--- config.mk ---
export PLATFORM = asap7
export DESIGN_NAME = alu_regfile_flat
export DESIGN_NICKNAME = d
export VERILOG_FILES = /design/src/rtl/alu_regfile_if.sv /design/src/rtl/alu_regfile.sv /design/src/flat_wrapper.sv
export SDC_FILE = /design/constraint.sdc
export NUM_CORES = 1
export LEC_CHECK = 0
export BUFFER_PORTS_ARGS = -buffer_cell BUFx2_ASAP7_75t_R
export CAP_MARGIN = 25
export CELL_PAD_IN_SITES_DETAIL_PLACEMENT = 2
export CELL_PAD_IN_SITES_GLOBAL_PLACEMENT = 2
export CORE_ASPECT_RATIO = 2
export CORE_UTILIZATION = 44
export CORNER = TC
export DETAILED_ROUTE_END_ITERATION = 6
export PLACE_DENSITY = 0.95
export SYNTH_ARGS = -nofsm -noshare
export SYNTH_HDL_FRONTEND = slang
export SYNTH_SLANG_ARGS = --single-unit
--- constraint.sdc ---
# times in ps, capacitances in fF
create_clock -name clk -period 1327 [get_ports clk]
set_input_delay 331.75 -clock clk [delete_from_list [all_inputs] [get_ports clk]]
set_output_delay 331.75 -clock clk [all_outputs]
set_load 3 [all_outputs]
--- src/rtl/alu_regfile_if.sv ---
// alu_regfile_if: bundles the register-file write/read ports and ALU controls/results.
// Modports: master drives writes, read addresses and ALU controls; slave is the regfile/ALU side.
interface alu_regfile_if #(
    parameter int WIDTH_WORD = 8,
    parameter int WIDTH_SEG  = 4
);
    logic                  write0;
    logic [WIDTH_SEG-1:0]  dstreg0;
    logic [WIDTH_WORD-1:0] dstval0;
    logic                  write1;
    logic [WIDTH_SEG-1:0]  dstreg1;
    logic [WIDTH_WORD-1:0] dstval1;
    logic [WIDTH_SEG-1:0]  argreg0;
    logic [WIDTH_WORD-1:0] argval0;
    logic [WIDTH_SEG-1:0]  argreg1;
    logic [WIDTH_WORD-1:0] argval1;
    logic                  alu_en;
    logic [2:0]            alu_fn;
    logic [WIDTH_WORD-1:0] dstval;
    logic                  carry;

    modport master (
        output write0, dstreg0, dstval0,
        output write1, dstreg1, dstval1,
        output argreg0, argreg1,
        output alu_en, alu_fn,
        input  argval0, argval1,
        input  dstval, carry
    );

    modport slave (
        input  write0, dstreg0, dstval0,
        input  write1, dstreg1, dstval1,
        input  argreg0, argreg1,
        input  alu_en, alu_fn,
        output argval0, argval1,
        output dstval, carry
    );
endinterface

--- src/rtl/alu_regfile.sv ---
// alu_regfile: 2**WIDTH_SEG x WIDTH_WORD register file (2 write, 2 read ports) feeding a combinational ALU.
// Ports: clk, rst (sync, active-high); bus (alu_regfile_if.slave) carries writes, reads, ALU controls and results.
module alu_regfile #(
    parameter int WIDTH_WORD = 8,
    parameter int WIDTH_SEG  = 4
) (
    input  logic         clk,
    input  logic         rst,
    alu_regfile_if.slave bus
);
    localparam int DEPTH = 2 ** WIDTH_SEG;

    typedef enum logic [2:0] {
        FN_ADD = 3'b000,
        FN_SUB = 3'b001,
        FN_OR  = 3'b010,
        FN_NOT = 3'b011,
        FN_MV  = 3'b100,
        FN_AND = 3'b101,
        FN_XOR = 3'b110,
        FN_B   = 3'b111
    } alu_fn_e;

    logic [WIDTH_WORD-1:0] regs [DEPTH];

    // Port 1 is written last so it wins when both ports target one register.
    always_ff @(posedge clk) begin
        if (rst) begin
            for (int i = 0; i < DEPTH; i++) begin
                regs[i] <= '0;
            end
        end else begin
            if (bus.write0) begin
                regs[bus.dstreg0] <= bus.dstval0;
            end
            if (bus.write1) begin
                regs[bus.dstreg1] <= bus.dstval1;
            end
        end
    end

    // Reads are not bypassed: a same-cycle write shows up after the edge.
    logic [WIDTH_WORD-1:0] op_a;
    logic [WIDTH_WORD-1:0] op_b;

    assign op_a        = regs[bus.argreg0];
    assign op_b        = regs[bus.argreg1];
    assign bus.argval0 = op_a;
    assign bus.argval1 = op_b;

    // Extended by one bit so the top bit is carry (add) or borrow (sub).
    logic [WIDTH_WORD:0]   sum_ext;
    logic [WIDTH_WORD:0]   diff_ext;
    logic [WIDTH_WORD-1:0] result;
    logic                  result_c;

    assign sum_ext  = {1'b0, op_a} + {1'b0, op_b};
    assign diff_ext = {1'b0, op_a} - {1'b0, op_b};

    always_comb begin
        result   = '0;
        result_c = 1'b0;
        if (bus.alu_en) begin
            unique case (alu_fn_e'(bus.alu_fn))
                FN_ADD: begin
                    result   = sum_ext[WIDTH_WORD-1:0];
                    result_c = sum_ext[WIDTH_WORD];
                end
                FN_SUB: begin
                    result   = diff_ext[WIDTH_WORD-1:0];
                    result_c = diff_ext[WIDTH_WORD];
                end
                FN_OR:  result = op_a | op_b;
                FN_NOT: result = ~op_a;
                FN_MV:  result = op_a;
                FN_AND: result = op_a & op_b;
                FN_XOR: result = op_a ^ op_b;
                FN_B:   result = op_b;
                default: begin
                    result   = '0;
                    result_c = 1'b0;
                end
            endcase
        end
    end

    assign bus.dstval = result;
    assign bus.carry  = result_c;
endmodule

--- src/flat_wrapper.sv ---
// flat-port wrapper written by rule: the top's interface ports become plain ports
module alu_regfile_flat 
#(
    parameter int WIDTH_WORD = 8,
    parameter int WIDTH_SEG  = 4
)
  (clk, rst, bus_write0, bus_dstreg0, bus_dstval0, bus_write1, bus_dstreg1, bus_dstval1, bus_argreg0, bus_argreg1, bus_alu_en, bus_alu_fn, bus_argval0, bus_argval1, bus_dstval, bus_carry);
  alu_regfile_if #(.WIDTH_WORD(WIDTH_WORD), .WIDTH_SEG(WIDTH_SEG)) bus_i ();
  input  logic clk;
  input  logic rst;
  input wire logic [$bits(bus_i.write0)-1:0] bus_write0;
  input wire logic [$bits(bus_i.dstreg0)-1:0] bus_dstreg0;
  input wire logic [$bits(bus_i.dstval0)-1:0] bus_dstval0;
  input wire logic [$bits(bus_i.write1)-1:0] bus_write1;
  input wire logic [$bits(bus_i.dstreg1)-1:0] bus_dstreg1;
  input wire logic [$bits(bus_i.dstval1)-1:0] bus_dstval1;
  input wire logic [$bits(bus_i.argreg0)-1:0] bus_argreg0;
  input wire logic [$bits(bus_i.argreg1)-1:0] bus_argreg1;
  input wire logic [$bits(bus_i.alu_en)-1:0] bus_alu_en;
  input wire logic [$bits(bus_i.alu_fn)-1:0] bus_alu_fn;
  output wire logic [$bits(bus_i.argval0)-1:0] bus_argval0;
  output wire logic [$bits(bus_i.argval1)-1:0] bus_argval1;
  output wire logic [$bits(bus_i.dstval)-1:0] bus_dstval;
  output wire logic [$bits(bus_i.carry)-1:0] bus_carry;
  assign bus_i.write0 = bus_write0;
  assign bus_i.dstreg0 = bus_dstreg0;
  assign bus_i.dstval0 = bus_dstval0;
  assign bus_i.write1 = bus_write1;
  assign bus_i.dstreg1 = bus_dstreg1;
  assign bus_i.dstval1 = bus_dstval1;
  assign bus_i.argreg0 = bus_argreg0;
  assign bus_i.argreg1 = bus_argreg1;
  assign bus_i.alu_en = bus_alu_en;
  assign bus_i.alu_fn = bus_alu_fn;
  assign bus_argval0 = bus_i.argval0;
  assign bus_argval1 = bus_i.argval1;
  assign bus_dstval = bus_i.dstval;
  assign bus_carry = bus_i.carry;
  alu_regfile #(.WIDTH_WORD(WIDTH_WORD), .WIDTH_SEG(WIDTH_SEG)) u_core (.clk(clk), .rst(rst), .bus(bus_i));
endmodule
# [Word-level counts from Yosys, hierarchy flattened]
# Memory sizes are Yosys's and may differ from the RTL's.
# Index checks and enable logic that the tools add are counted.
[totals] out_inout_bits=25 mem_count=1 input_bits=40 ff_bits=0 wordCells=35 ram_bits=128
[mem_list] name="u_core.regs" words=16 width=8 rd=2 rd_ports_with_merged_regs=0 wr=16 line_no="alu_regfile.sv:24" source="logic [WIDTH_WORD-1:0] regs [DEPTH];"
[classes] n_reduce_logical=3 addsub=2 bitwise=4 mux=18 eq_ne=7
[op_table] cell="$pmux 8 s8" n=1
[op_table] cell="$mux 8" n=3
[op_table] cell="$reduce_or 8->1" n=2
[op_table] cell="$eq 3x3->1 const B" n=4
[op_table] cell="$mux 1" n=11
[op_table] cell="$add 8x8->9" n=1
[op_table] cell="$sub 8x8->9" n=1
[op_table] cell="$and 8x8->8" n=1
[op_table] cell="$mux 4" n=2
[op_table] cell="$not 8->8" n=1
[op_table] cell="$or 8x8->8" n=1
[op_table] cell="$xor 8x8->8" n=1
[op_table] cell="$eq 3x2->1 const B" n=2
[op_table] cell="$eq 3x1->1 const B" n=1
[op_table] cell="$logic_not 3->1" n=1
[op_table] cell="$pmux 1 s2" n=1

# [Longest topological paths before layout]
# Gate-level depths: netlist (run 1).
[logic_depth] depth_word=5 ltp_mapped=19 mapped_depth_nobuf=16

# [Worst setup path after synthesis (run 1)]
# Ideal clock, no wire load.
[synth_timing] path_type="input to output" start="input port bus_argreg1[0]" end="output port bus_dstval[7]" stages=18 t_arrival_ps=803.9 path_buffers=3 required_ps=995.2 slack_ps=191.4 cell_sequence="BUFx12f > BUFx4f > BUFx6f > OA211x2 > OA33x2 > NAND2x1 > INVx1 > NAND2x1 > FAx1 > FAx1 > INVx1 > MAJx2 > MAJx2 > AOI221x1 > OA21x2 > OA21x2 > AOI211x1 > AO22x1"
[synth_between] elab_chain_len=4 word_cells_on_any_way=8 classes_between="add/sub: 2; mux: 2; bitwise: 3; memory: 1"
[synth_lines] item="from (decl)" line_no="flat_wrapper.sv:18" source="input wire logic [$bits(bus_i.argreg1)-1:0] bus_argreg1;"
[synth_lines] item="$mem_v2 16x8 (*)"
[synth_lines] item="named net bus_argval1[0]" line_no="flat_wrapper.sv:22" source="output wire logic [$bits(bus_i.argval1)-1:0] bus_argval1;"
[synth_lines] item="$sub 8x8->9 / $add 8x8->9 (equally long branches)" line_no="alu_regfile.sv:58, alu_regfile.sv:57"
[synth_lines] item="$pmux 8 s8 (*)" line_no="alu_regfile.sv:64" source="unique case (alu_fn_e'(bus.alu_fn))"
[synth_lines] item="$mux 8 (*)" line_no="alu_regfile.sv:63" source="if (bus.alu_en) begin"
[synth_lines] item="to (decl)" line_no="flat_wrapper.sv:23" source="output wire logic [$bits(bus_i.dstval)-1:0] bus_dstval;"
# The timed path passes the listed nets; every way through them passes the cells marked *.

# [Worst setup path after layout (run 1)]
[layout_timing] start="input port bus_argreg1[1]" end="output port bus_dstval[7]"
[layout_between] elab_chain_len=4 word_cells_on_any_way=8 classes_between="add/sub: 2; mux: 2; bitwise: 3; memory: 1"
[layout_lines] item="$mem_v2 16x8 (*)"
[layout_lines] item="$sub 8x8->9, or another cell as far along" line_no="alu_regfile.sv:58" source="assign diff_ext = {1'b0, op_a} - {1'b0, op_b};"
[layout_lines] item="$pmux 8 s8 (*)" line_no="alu_regfile.sv:64"
[layout_lines] item="$mux 8 (*)" line_no="alu_regfile.sv:63"
# Every way passes the cells marked *; elsewhere a longest branch is shown, timed or not.

==> reports/qor.txt, run 1 <==
Slew headroom = 20.4%
Final ANT Viol Nets = 0
status = completed
CTS buffer count = 17
switching power = 0.111 mW
Reg2Reg Launch Point = u_core.regs[3][3]$_DFFE_PP_
routing usage on M4 = 1.96%
sw frac = 29.9%
I/O pins = 65
wl on M2 = 1390 um
non-filler cells, final = 1429
diode count = 0
syn nets = 1281
DRT Pass-1 Iters = 4
All-Layer GR Usage = 14.4%
M4 wire length = 412 um
Port Buffers = 64
top flop regs = u_core.regs x128
Hold Path Class = reg -> reg
Hold Crit Depth = 2
Clock Power Share = 41.4%
largest buffer count on any clock path = 2
die area = 415 sq um
die width = 14.9 um
Int Power = 0.260 mW
final wirelength = 5020 um
post-cts hold buffer count = 0
worst setup path category = in -> out
mean post-synth cell area = 0.118 sq um
FF-to-FF path depth = 4
Worst setup SP type = input pin
pin count of the biggest net entering global routing = 66
Starting Density = 44.5%
Final Core Density = 46.9%
PwrDens = 2400 mW/mm^2
Gates resized, CTS repair = 0
Cells after Synth = 1238
final setup TNS = 0 ps
endpoints failing setup = 0
GRT Max-Usage Layer = M3
DRT iter0 DRCs = 509
Vias = 12.7k
GRT overflow = 0
sequential-to-total area share from yosys stat = 25.5%
share of cells above drive strength 1 = 38.3%
logic gate share of total power = 25.4%
Worst setup EP type = primary output
CTS tree = built
number of synthesized register bits = 128
H-tree depth = 4
fmax = 0.803 GHz
Least-Margin Pin Slew = 255 ps
Netlist Area Pre-Place = 147 sq um
overall power = 0.372 mW
vias in the first global route = 12.3k
Leak = 135 nW
fin. max-slew vios = 0
placed cells = 1400
final RePlAce weighted congestion = 0.612
FF-to-FF End = u_core.regs[3][3]$_DFFE_PP_
CP max FO = 19
# DRC = 0
Worst Path Arrival = 914 ps
Biggest register = u_core.regs
hold path endpoint = u_core.regs[14][5]$_DFFE_PP_
worst hold start = u_core.regs[14][5]$_DFFE_PP_
fin crit share = 93.9%
Worst-path clk slew = 12 ps
Final Hold Vio Count = 0
total core area = 330 sq um
area delta synth->final = 5.45%
Worst Hold Slack = 77.2 ps
DR vias/cell = 8.88
Core Rows = 95
max reg flops = 128
HPWL Detailed = 3560 um
later-pin clock latency in the skew report = 81 ps
first-pass GRT wire length = 7310 um
M3 wire len = 2860 um
VDD IR-drop max = 0.789 mV
final layout net count = 1272
root buf cell = BUFx8
Clock Sinks = 128
GR Layer Usage M2 = 24.5%
Required @ worst endpoint = 995 ps
grt M3 use = 35.6%
WL per Instance = 3.51 um
register share of total power = 33.2%
worst reg-to-reg setup slack = 1158 ps
Ys Warns = 1
Die H = 27.8 um
unrepaired setup endpoints after global routing = false
MaxCap Viol Count = 0
Clock Skew = 0 ps
Final Critical Period = 1246 ps
setup bufs post-CTS = 0
Yosys cell types = 43
kinds of logic after synthesis:
group                      Yosys count  synth area share [%]
AOI/OAI and AO/OA                  409                  36.4
xor gates and xnor gates            14                  1.56
adders and majority gates           19                  1.85
buffers and inverters              317                  13.2
DFF                                128                  25.5
and+or+nand+nor                    351                  21.6
routing by layer:
| layer | up-vias | share of wire (%) |
|---|---|---|
| M7 | - | 0.12 |
| M6 | 2 | 0 |
| M5 | 2 | 7.0 |
| M4 | 176 | 8.2 |
| M3 | 974 | 57 |
| M2 | 7040 | 28 |
| M1 | 4490 | - |
how the worst max path moves through the flow:
| stage | start | endpoint | slack, ps | cells past startpoint |
|---|---|---|---|---|
| after detailed placement | bus_argreg1[1] | bus_dstval[7] | 94 | 18 |
| after floorplan | bus_argreg1[0] | bus_dstval[7] | 191 | 18 |
| after global routing | bus_argreg1[1] | bus_dstval[7] | 69 | 18 |
| after global placement | bus_argreg1[1] | bus_dstval[7] | 111 | 18 |
| after CTS | bus_argreg1[1] | bus_dstval[7] | 95 | 18 |
| final | bus_argreg1[1] | bus_dstval[7] | 81 | 18 |
worst max-delay path, stage by stage:
cell and delay [ps]:
BUFx2 32, INVx1 62, OA211x2 69, OA33x2 44, NAND2x1 23, INVx1 26
NAND2x1 24, FAx1 31, FAx1 43, INVx1 16, MAJx2 31, MAJx2 32
AOI221x1 23, OA21x2 32, OA21x2 23, AOI211x1 9, AO22x1 28, BUFx2 24
power by group through the flow:
| stage | combinational (mW) | clock, mW | sequential (mW) |
|---|---|---|---|
| 4_1_cts | 0.0933 | 0.153 | 0.123 |
| 2_1_floorplan | 0.0797 | 0 | 0.126 |
| 3_5_place_dp | 0.0925 | 0 | 0.126 |
| 5_1_grt | 0.0972 | 0.157 | 0.124 |
| 3_3_place_gp | 0.0906 | 0 | 0.126 |
| 6_report | 0.0944 | 0.154 | 0.123 |
Yosys cell counts (all sizes together):
master  count  share of area, %
FA          3              0.42
OR2         6              0.36
DFFHQN    128                25
AOI21       4              0.32
OA211     124               9.9
AND4        3              0.21
XOR2        2              0.22
AOI221      5              0.70
AO21       38               2.3
OA21       66               4.6
AND3       44               2.6
OAI21       3              0.24
AOI22       2              0.20
INV       216               6.6
MAJ        16               1.4
AO222      72               8.6
NAND2     146               9.0
BUF       101               6.6
AOI211     10               1.2
AO211       1              0.16
OA31        1              0.15
OR5         1             0.080
NOR3        3              0.33
OR3        85               5.1
AO22        2              0.18
OA33       16               1.6
XNOR2      12               1.3
OR4         1             0.070
AO221      60               6.0
AO32        5              0.40
NOR2       18               1.2
AND2       43               2.6
NAND3       1              0.11
final cells by class:
type                            count  area [sq um]
Fill cell                        2116           175
Sequential cell                   128          37.3
Clock buffer                       25          6.33
Clock inverter                      4         0.292
Multi-Input combinational cell    793          90.0
Timing Repair Buffer               73          5.53
Inverter                          216          9.62
Tap cell                          190          5.54
through the flow:
stage          cell area [sq um]  setup slack [ps]
6_report                     155              81.4
5_1_grt                      155              69.2
4_1_cts                      155              94.5
3_5_place_dp                 148              94.2
3_3_place_gp                 148               111
2_1_floorplan                147               191
layout by cell type (no fill, tap or decap), drive strengths merged:
master,synthesis,final
FA,3,3
NOR3,3,3
NOR2,18,18
AOI211,10,10
XOR2,2,2
OAI21,3,3
AND4,3,3
OR4,1,1
AND3,44,44
OA31,1,1
AO221,60,60
AO222,72,72
AO22,2,2
DFFHQN,128,128
AO21,38,38
OR5,1,1
OR3,85,85
AOI21,4,4
AOI221,5,5
AND2,43,43
NAND2,146,146
XNOR2,12,12
AO211,1,1
NAND3,1,1
INV,216,220
OA211,124,124
OA21,66,66
OA33,16,16
AO32,5,5
OR2,6,6
MAJ,16,16
AOI22,2,2
BUF,101,98
Note: power is estimated with default switching activity, not from simulation.
==> run 2, diff against run 1 <==
CORE_ASPECT_RATIO = not set   (was 2)
CORE_UTILIZATION = 36   (was 44)
PLACE_DENSITY = 0.86   (was 0.95)
clock period = 1005 ps   (was 1327 ps; I/O delays follow)
==> run 2 against run 1 <==
Cell count fell by 0.49%; clock skew did not move; setup slack got worse by 71 ps; clock power rose by 9%; sequential cell count did not move; combinational power rose by 33%; register-to-register slack got worse by 320 ps; sequential share of layout area fell by 0.15 points; non-clock buffer count rose by 32; critical path depth fell by 3; critical path type unchanged; critical endpoint is now bus_carry.
==> reports/qor.txt, run 2 (same netlist as run 1, synthesis figures left out) <==
Reg2Reg Launch Point = u_core.regs[5][0]$_DFFE_PP_
first-pass GRT wire length = 6910 um
M3 wire len = 2350 um
Worst-path clk slew = 16 ps
Core Rows = 74
register share of total power = 35.5%
DRT Pass-1 Iters = 6
final wirelength = 4730 um
wl on M2 = 1810 um
switching power = 0.147 mW
CP max FO = 48
Slew headroom = 39.8%
# fillers = 2459
WL per Instance = 3.33 um
logic gate share of total power = 27.7%
Crit path max-delay family = buffers and inverters
All-Layer GR Usage = 11.4%
vias in the first global route = 11.7k
root buf cell = BUFx4
VDD IR-drop max = 0.951 mV
H-tree depth = 4
non-filler cells, final = 1422
GRT overflow = 0
final setup TNS = 0 ps
Design Area, Final = 156 sq um
footprint of the multi-input gates = 90.0 sq um
Crit path largest cell delay = 49 ps
top flop regs = u_core.regs x128
die width = 22.2 um
total core area = 402 sq um
largest buffer count on any clock path = 2
fmax = 1.01 GHz
worst hold start = u_core.regs[14][5]$_DFFE_PP_
Final ANT Viol Nets = 0
die area = 492 sq um
diode count = 0
CTS buffer count = 17
max reg flops = 128
PwrDens = 2930 mW/mm^2
Int Power = 0.310 mW
Worst setup EP type = primary output
HPWL Detailed = 3430 um
share of cells above drive strength 1 = 40.1%
most frequent cells in the layout = INVx1 (207), NAND2x1 (139), DFFHQNx1 (128)
final RePlAce weighted congestion = 0.627
Starting Density = 36.4%
# DRC = 0
Least-Margin Pin Slew = 193 ps
Die H = 22.2 um
Port Buffers = 64
Worst Path Arrival = 743 ps
DP Area = 150 sq um
DRT iter0 DRCs = 514
worst reg-to-reg setup slack = 836 ps
Clock Power Share = 36.8%
status = completed
unrepaired setup endpoints after global routing = false
Leak = 137 nW
Final Critical Period = 994 ps
Hold Crit Depth = 2
endpoints failing setup = 0
CP Cell Sequence = BUFx3, BUFx6f, BUFx10, INVx1, AO21x1, AND3x1, OR3x1, AO221x1, AO32x1, AND4x1, MAJx2, NOR2x2, MAJx2, AO32x1, BUFx2
CTS tree = built
FF-to-FF path depth = 4
placed cells = 1390
Clock Skew = 0 ps
M4 wire length = 470 um
fin. max-slew vios = 0
Vias = 12.7k
commonest non-fill, non-tap cell in the layout = INVx1
Required @ worst endpoint = 754 ps
fin crit share = 98.9%
area delta synth->final = 6.11%
DR vias/cell = 8.96
MaxCap Viol Count = 0
setup bufs post-CTS = 0
final layout net count = 1304
cell count along the critical path = 15
slowest CP cell = INVx1
Final Hold Vio Count = 0
later-pin clock latency in the skew report = 86 ps
sw frac = 32.1%
Setup crit start = bus_argreg1[0]
pin count of the biggest net entering global routing = 65
Clock Sinks = 128
I/O pins = 65
Hold Path Class = reg -> reg
worst setup path end = bus_carry
Biggest register = u_core.regs
WP buf/inv = 5
worst setup path category = in -> out
FF-to-FF End = u_core.regs[5][0]$_DFFE_PP_
Worst setup SP type = input pin
Seq. cell area = 37.3 sq um
run 2: cell count changes in the layout (fill, tap and decap cells not counted), moves of 2 or more:
cell	before	now
BUFx3	9	35
BUFx10	2	19
BUFx16f	16	0
BUFx6f	1	6
BUFx4f	4	0
INVx5	0	4
INVx6	0	3
BUFx2	65	63
run 2: metrics by stage:
step | utilization [%] | hold slack, ps | total power [mW] | worst slack [ps]
after global placement | 37.3 | 76.2 | 0.291 | 3.71
after global routing | 38.7 | 79.0 | 0.467 | 0.566
after floorplan | - | 74.5 | 0.271 | 30.4
final | 38.7 | 77.8 | 0.456 | 10.7
after detailed placement | 37.3 | 77.3 | 0.293 | 2.14
after CTS | 38.7 | 77.5 | 0.456 | 0.449
run 2: worst register-to-register path, delay by kind of cell, from the launching register on:
kind	cells	stage delay (ps)
simple gates	1	38
compound gates	2	42
flops	1	71
buf+inv	1	10
run 2: routing by layer:
layer / share of wire [%] / up-vias / GRT usage [%]
M1: - / 4556 / -
M2: 38 / 7267 / 27.8
M3: 50 / 833 / 23.7
M4: 9.9 / 84 / 1.75
M5: 2.2 / 0 / 2.09
M6: 0 / 0 / 0
M7: 0 / - / 0
run 2: how the worst min path moves through the flow:
stage | to | slack (ps)
3_3_place_gp | u_core.regs[14][6]$_DFFE_PP_ | 76
6_report | u_core.regs[14][5]$_DFFE_PP_ | 78
5_1_grt | u_core.regs[12][7]$_DFFE_PP_ | 79
3_5_place_dp | u_core.regs[8][7]$_DFFE_PP_ | 77
4_1_cts | u_core.regs[8][7]$_DFFE_PP_ | 77
2_1_floorplan | u_core.regs[12][0]$_DFFE_PP_ | 74
run 2: area by class of cell:
class / instances / area share [%]
multi-input cells: 793 / 57.8
well taps: 148 / 2.77
flip-flops and latches: 128 / 24.0
clock inverters: 12 / 0.881
clock buffers: 20 / 2.71
inverters: 216 / 6.19
repair buffers: 105 / 5.61
run 2: repair_timing:
action,in CTS,in global routing
setup endpoints to repair,0,2
hold buffers,0,0
endpoints found under the hold margin,0,0
gates resized for setup,0,1
run 2: power by group through the flow:
stage	clock network, mW	registers [mW]	logic (mW)
final	0.168	0.162	0.126
after global routing	0.174	0.162	0.132
after CTS	0.168	0.162	0.126
after detailed placement	0	0.167	0.126
after global placement	0	0.167	0.124
after floorplan	0	0.166	0.105
==> run 3, diff against run 2 <==
CTS_CLUSTER_SIZE = 10   (was not set)
clock period = 850 ps   (was 1005 ps; I/O delays follow)
==> run 3 against run 2 <==
Setup slack got worse by 39 ps; the flow now finishes with violations (setup timing); sequential cell count unchanged; cell count up 5.6%; clock-buffer cell count increased by 4; largest cell class unchanged; critical path depth rose by 4; largest power group unchanged.
==> reports/qor.txt, run 3 (same netlist as run 1, synthesis figures left out) <==
footprint of the multi-input gates = 90.3 sq um
final setup TNS = -108 ps
H-tree depth = 4
Worst setup SP type = input pin
M3 wire len = 2500 um
Worst-path clk slew = 16 ps
final wirelength = 4980 um
slowest CP cell = OA33x2
Biggest register = u_core.regs
Seq. cell area = 37.3 sq um
M4 wire length = 521 um
Core Rows = 74
endpoints failing setup = 5
later-pin clock latency in the skew report = 84 ps
I/O pins = 65
die area = 492 sq um
GRT overflow = 0
PwrDens = 3530 mW/mm^2
Worst Path Arrival = 665 ps
PnR worst setup slack = -27.9 ps
WL per Instance = 3.31 um
CTS buffer count = 17
VDD IR-drop max = 1.20 mV
most frequent cells in the layout = INVx1 (204), NAND2x1 (136), DFFHQNx1 (128)
Crit path largest cell delay = 49 ps
max reg flops = 128
share of cells above drive strength 1 = 44.3%
fin crit share = 103%
Worst setup EP type = primary output
first-pass GRT wire length = 7200 um
unrepaired setup endpoints after global routing = true
root buf cell = BUFx4
worst setup path category = in -> out
Port Buffers = 64
Final ANT Viol Nets = 0
Clock Sinks = 128
MaxCap Viol Count = 0
Required @ worst endpoint = 638 ps
area delta synth->final = 12.4%
final RePlAce weighted congestion = 0.612
overall power = 0.582 mW
# fillers = 2471
Least-Margin Pin Slew = 176 ps
DR vias/cell = 8.84
post-cts hold buffer count = 0
Final Critical Period = 878 ps
vias in the first global route = 12.3k
diode count = 0
total core area = 402 sq um
Slew headroom = 45.1%
Leak = 151 nW
Vias = 13.3k
largest buffer count on any clock path = 2
fin. max-slew vios = 0
All-Layer GR Usage = 11.9%
wl on M2 = 1830 um
die width = 22.2 um
top flop regs = u_core.regs x128
CP Cell Sequence = BUFx12f, BUFx12f, NAND2x1, OA211x2, OA33x2, NAND2x2, INVx3, NAND2x2, FAx1, FAx1, INVx1, MAJx2, MAJx2, AOI221x1, OA21x2, OA21x2, AOI211x1, AO22x2, BUFx6f
fmax = 1.14 GHz
Starting Density = 36.4%
failing checks = setup timing
Hold Path Class = reg -> reg
DRT iter0 DRCs = 534
commonest non-fill, non-tap cell in the layout = INVx1
Final Hold Vio Count = 0
DRT Pass-1 Iters = 5
final layout net count = 1383
HPWL Detailed = 3540 um
Clock Skew = 0 ps
# DRC = 0
status = finished with violations
CTS tree = built
pin count of the biggest net entering global routing = 65
Die H = 22.2 um
CP max FO = 6
run 3: where the power goes:
group,internal [mW],switching (mW)
sequential,0.187,0.00470
combinational,0.0851,0.0888
clock,0.132,0.0837
run 3: layer usage:
| metal | GRT usage, % | part of all wire, % | vias up |
|---|---|---|---|
| M6 | 0 | 0 | 3 |
| M3 | 25.2 | 50 | 928 |
| M2 | 27.8 | 37 | 7507 |
| M7 | 0.0578 | 0.060 | - |
| M5 | 2.33 | 2.4 | 3 |
| M1 | - | - | 4714 |
| M4 | 1.88 | 10 | 110 |
run 3: critical path: cells and delay by family:
family	cells	cell delay, ps
AOI/OAI and AO/OA	7	203
adders and majority gates	4	121
and+or+nand+nor	3	42
buffers and inverters	5	78
run 3: metrics by stage:
step | utilization (%) | std cells | area, sq um | worst slack [ps] | hold WS [ps]
finish | 41.0 | 1501 | 165 | -27.9 | 77.1
global route | 41.0 | 1501 | 165 | -44.3 | 78.9
CTS | 40.8 | 1497 | 164 | -27.5 | 77.8
detailed placement | 38.8 | 1454 | 156 | -48.7 | 76.7
global placement | 38.8 | 1454 | 156 | -36.7 | 76.1
floorplan | - | 1238 | 147 | -19.7 | 74.5
run 3: repair_timing:
item | in CTS | in global routing
setup buffers | 6 | 5
cloned | 6 | 0
resized for setup | 31 | 10
pin swaps | 20 | 20
endpoints found under the setup margin | 4 | 5
run 3: cell type report:
| cell class | count | share of cell area [%] |
|---|---|---|
| Inverter | 216 | 5.89 |
| Multi-Input combinational cell | 793 | 54.8 |
| Clock buffer | 24 | 3.15 |
| Timing Repair Buffer | 184 | 10.5 |
| Sequential cell | 128 | 22.6 |
| Clock inverter | 8 | 0.433 |
| Tap cell | 148 | 2.62 |
run 3: final timing paths:
| kind | startpoint | end | slack [ps] | cells past startpoint |
|---|---|---|---|---|
| hold / removal | u_core.regs[10][6]$_DFFE_PP_ | u_core.regs[10][6]$_DFFE_PP_ | 77 | 2 |
| setup / recovery | bus_argreg1[0] | bus_dstval[7] | -28 | 19 |
| setup reg to reg | u_core.regs[7][0]$_DFFE_PP_ | u_core.regs[7][0]$_DFFE_PP_ | 675 | 4 |
| hold reg to reg | u_core.regs[10][6]$_DFFE_PP_ | u_core.regs[10][6]$_DFFE_PP_ | 77 | 2 |
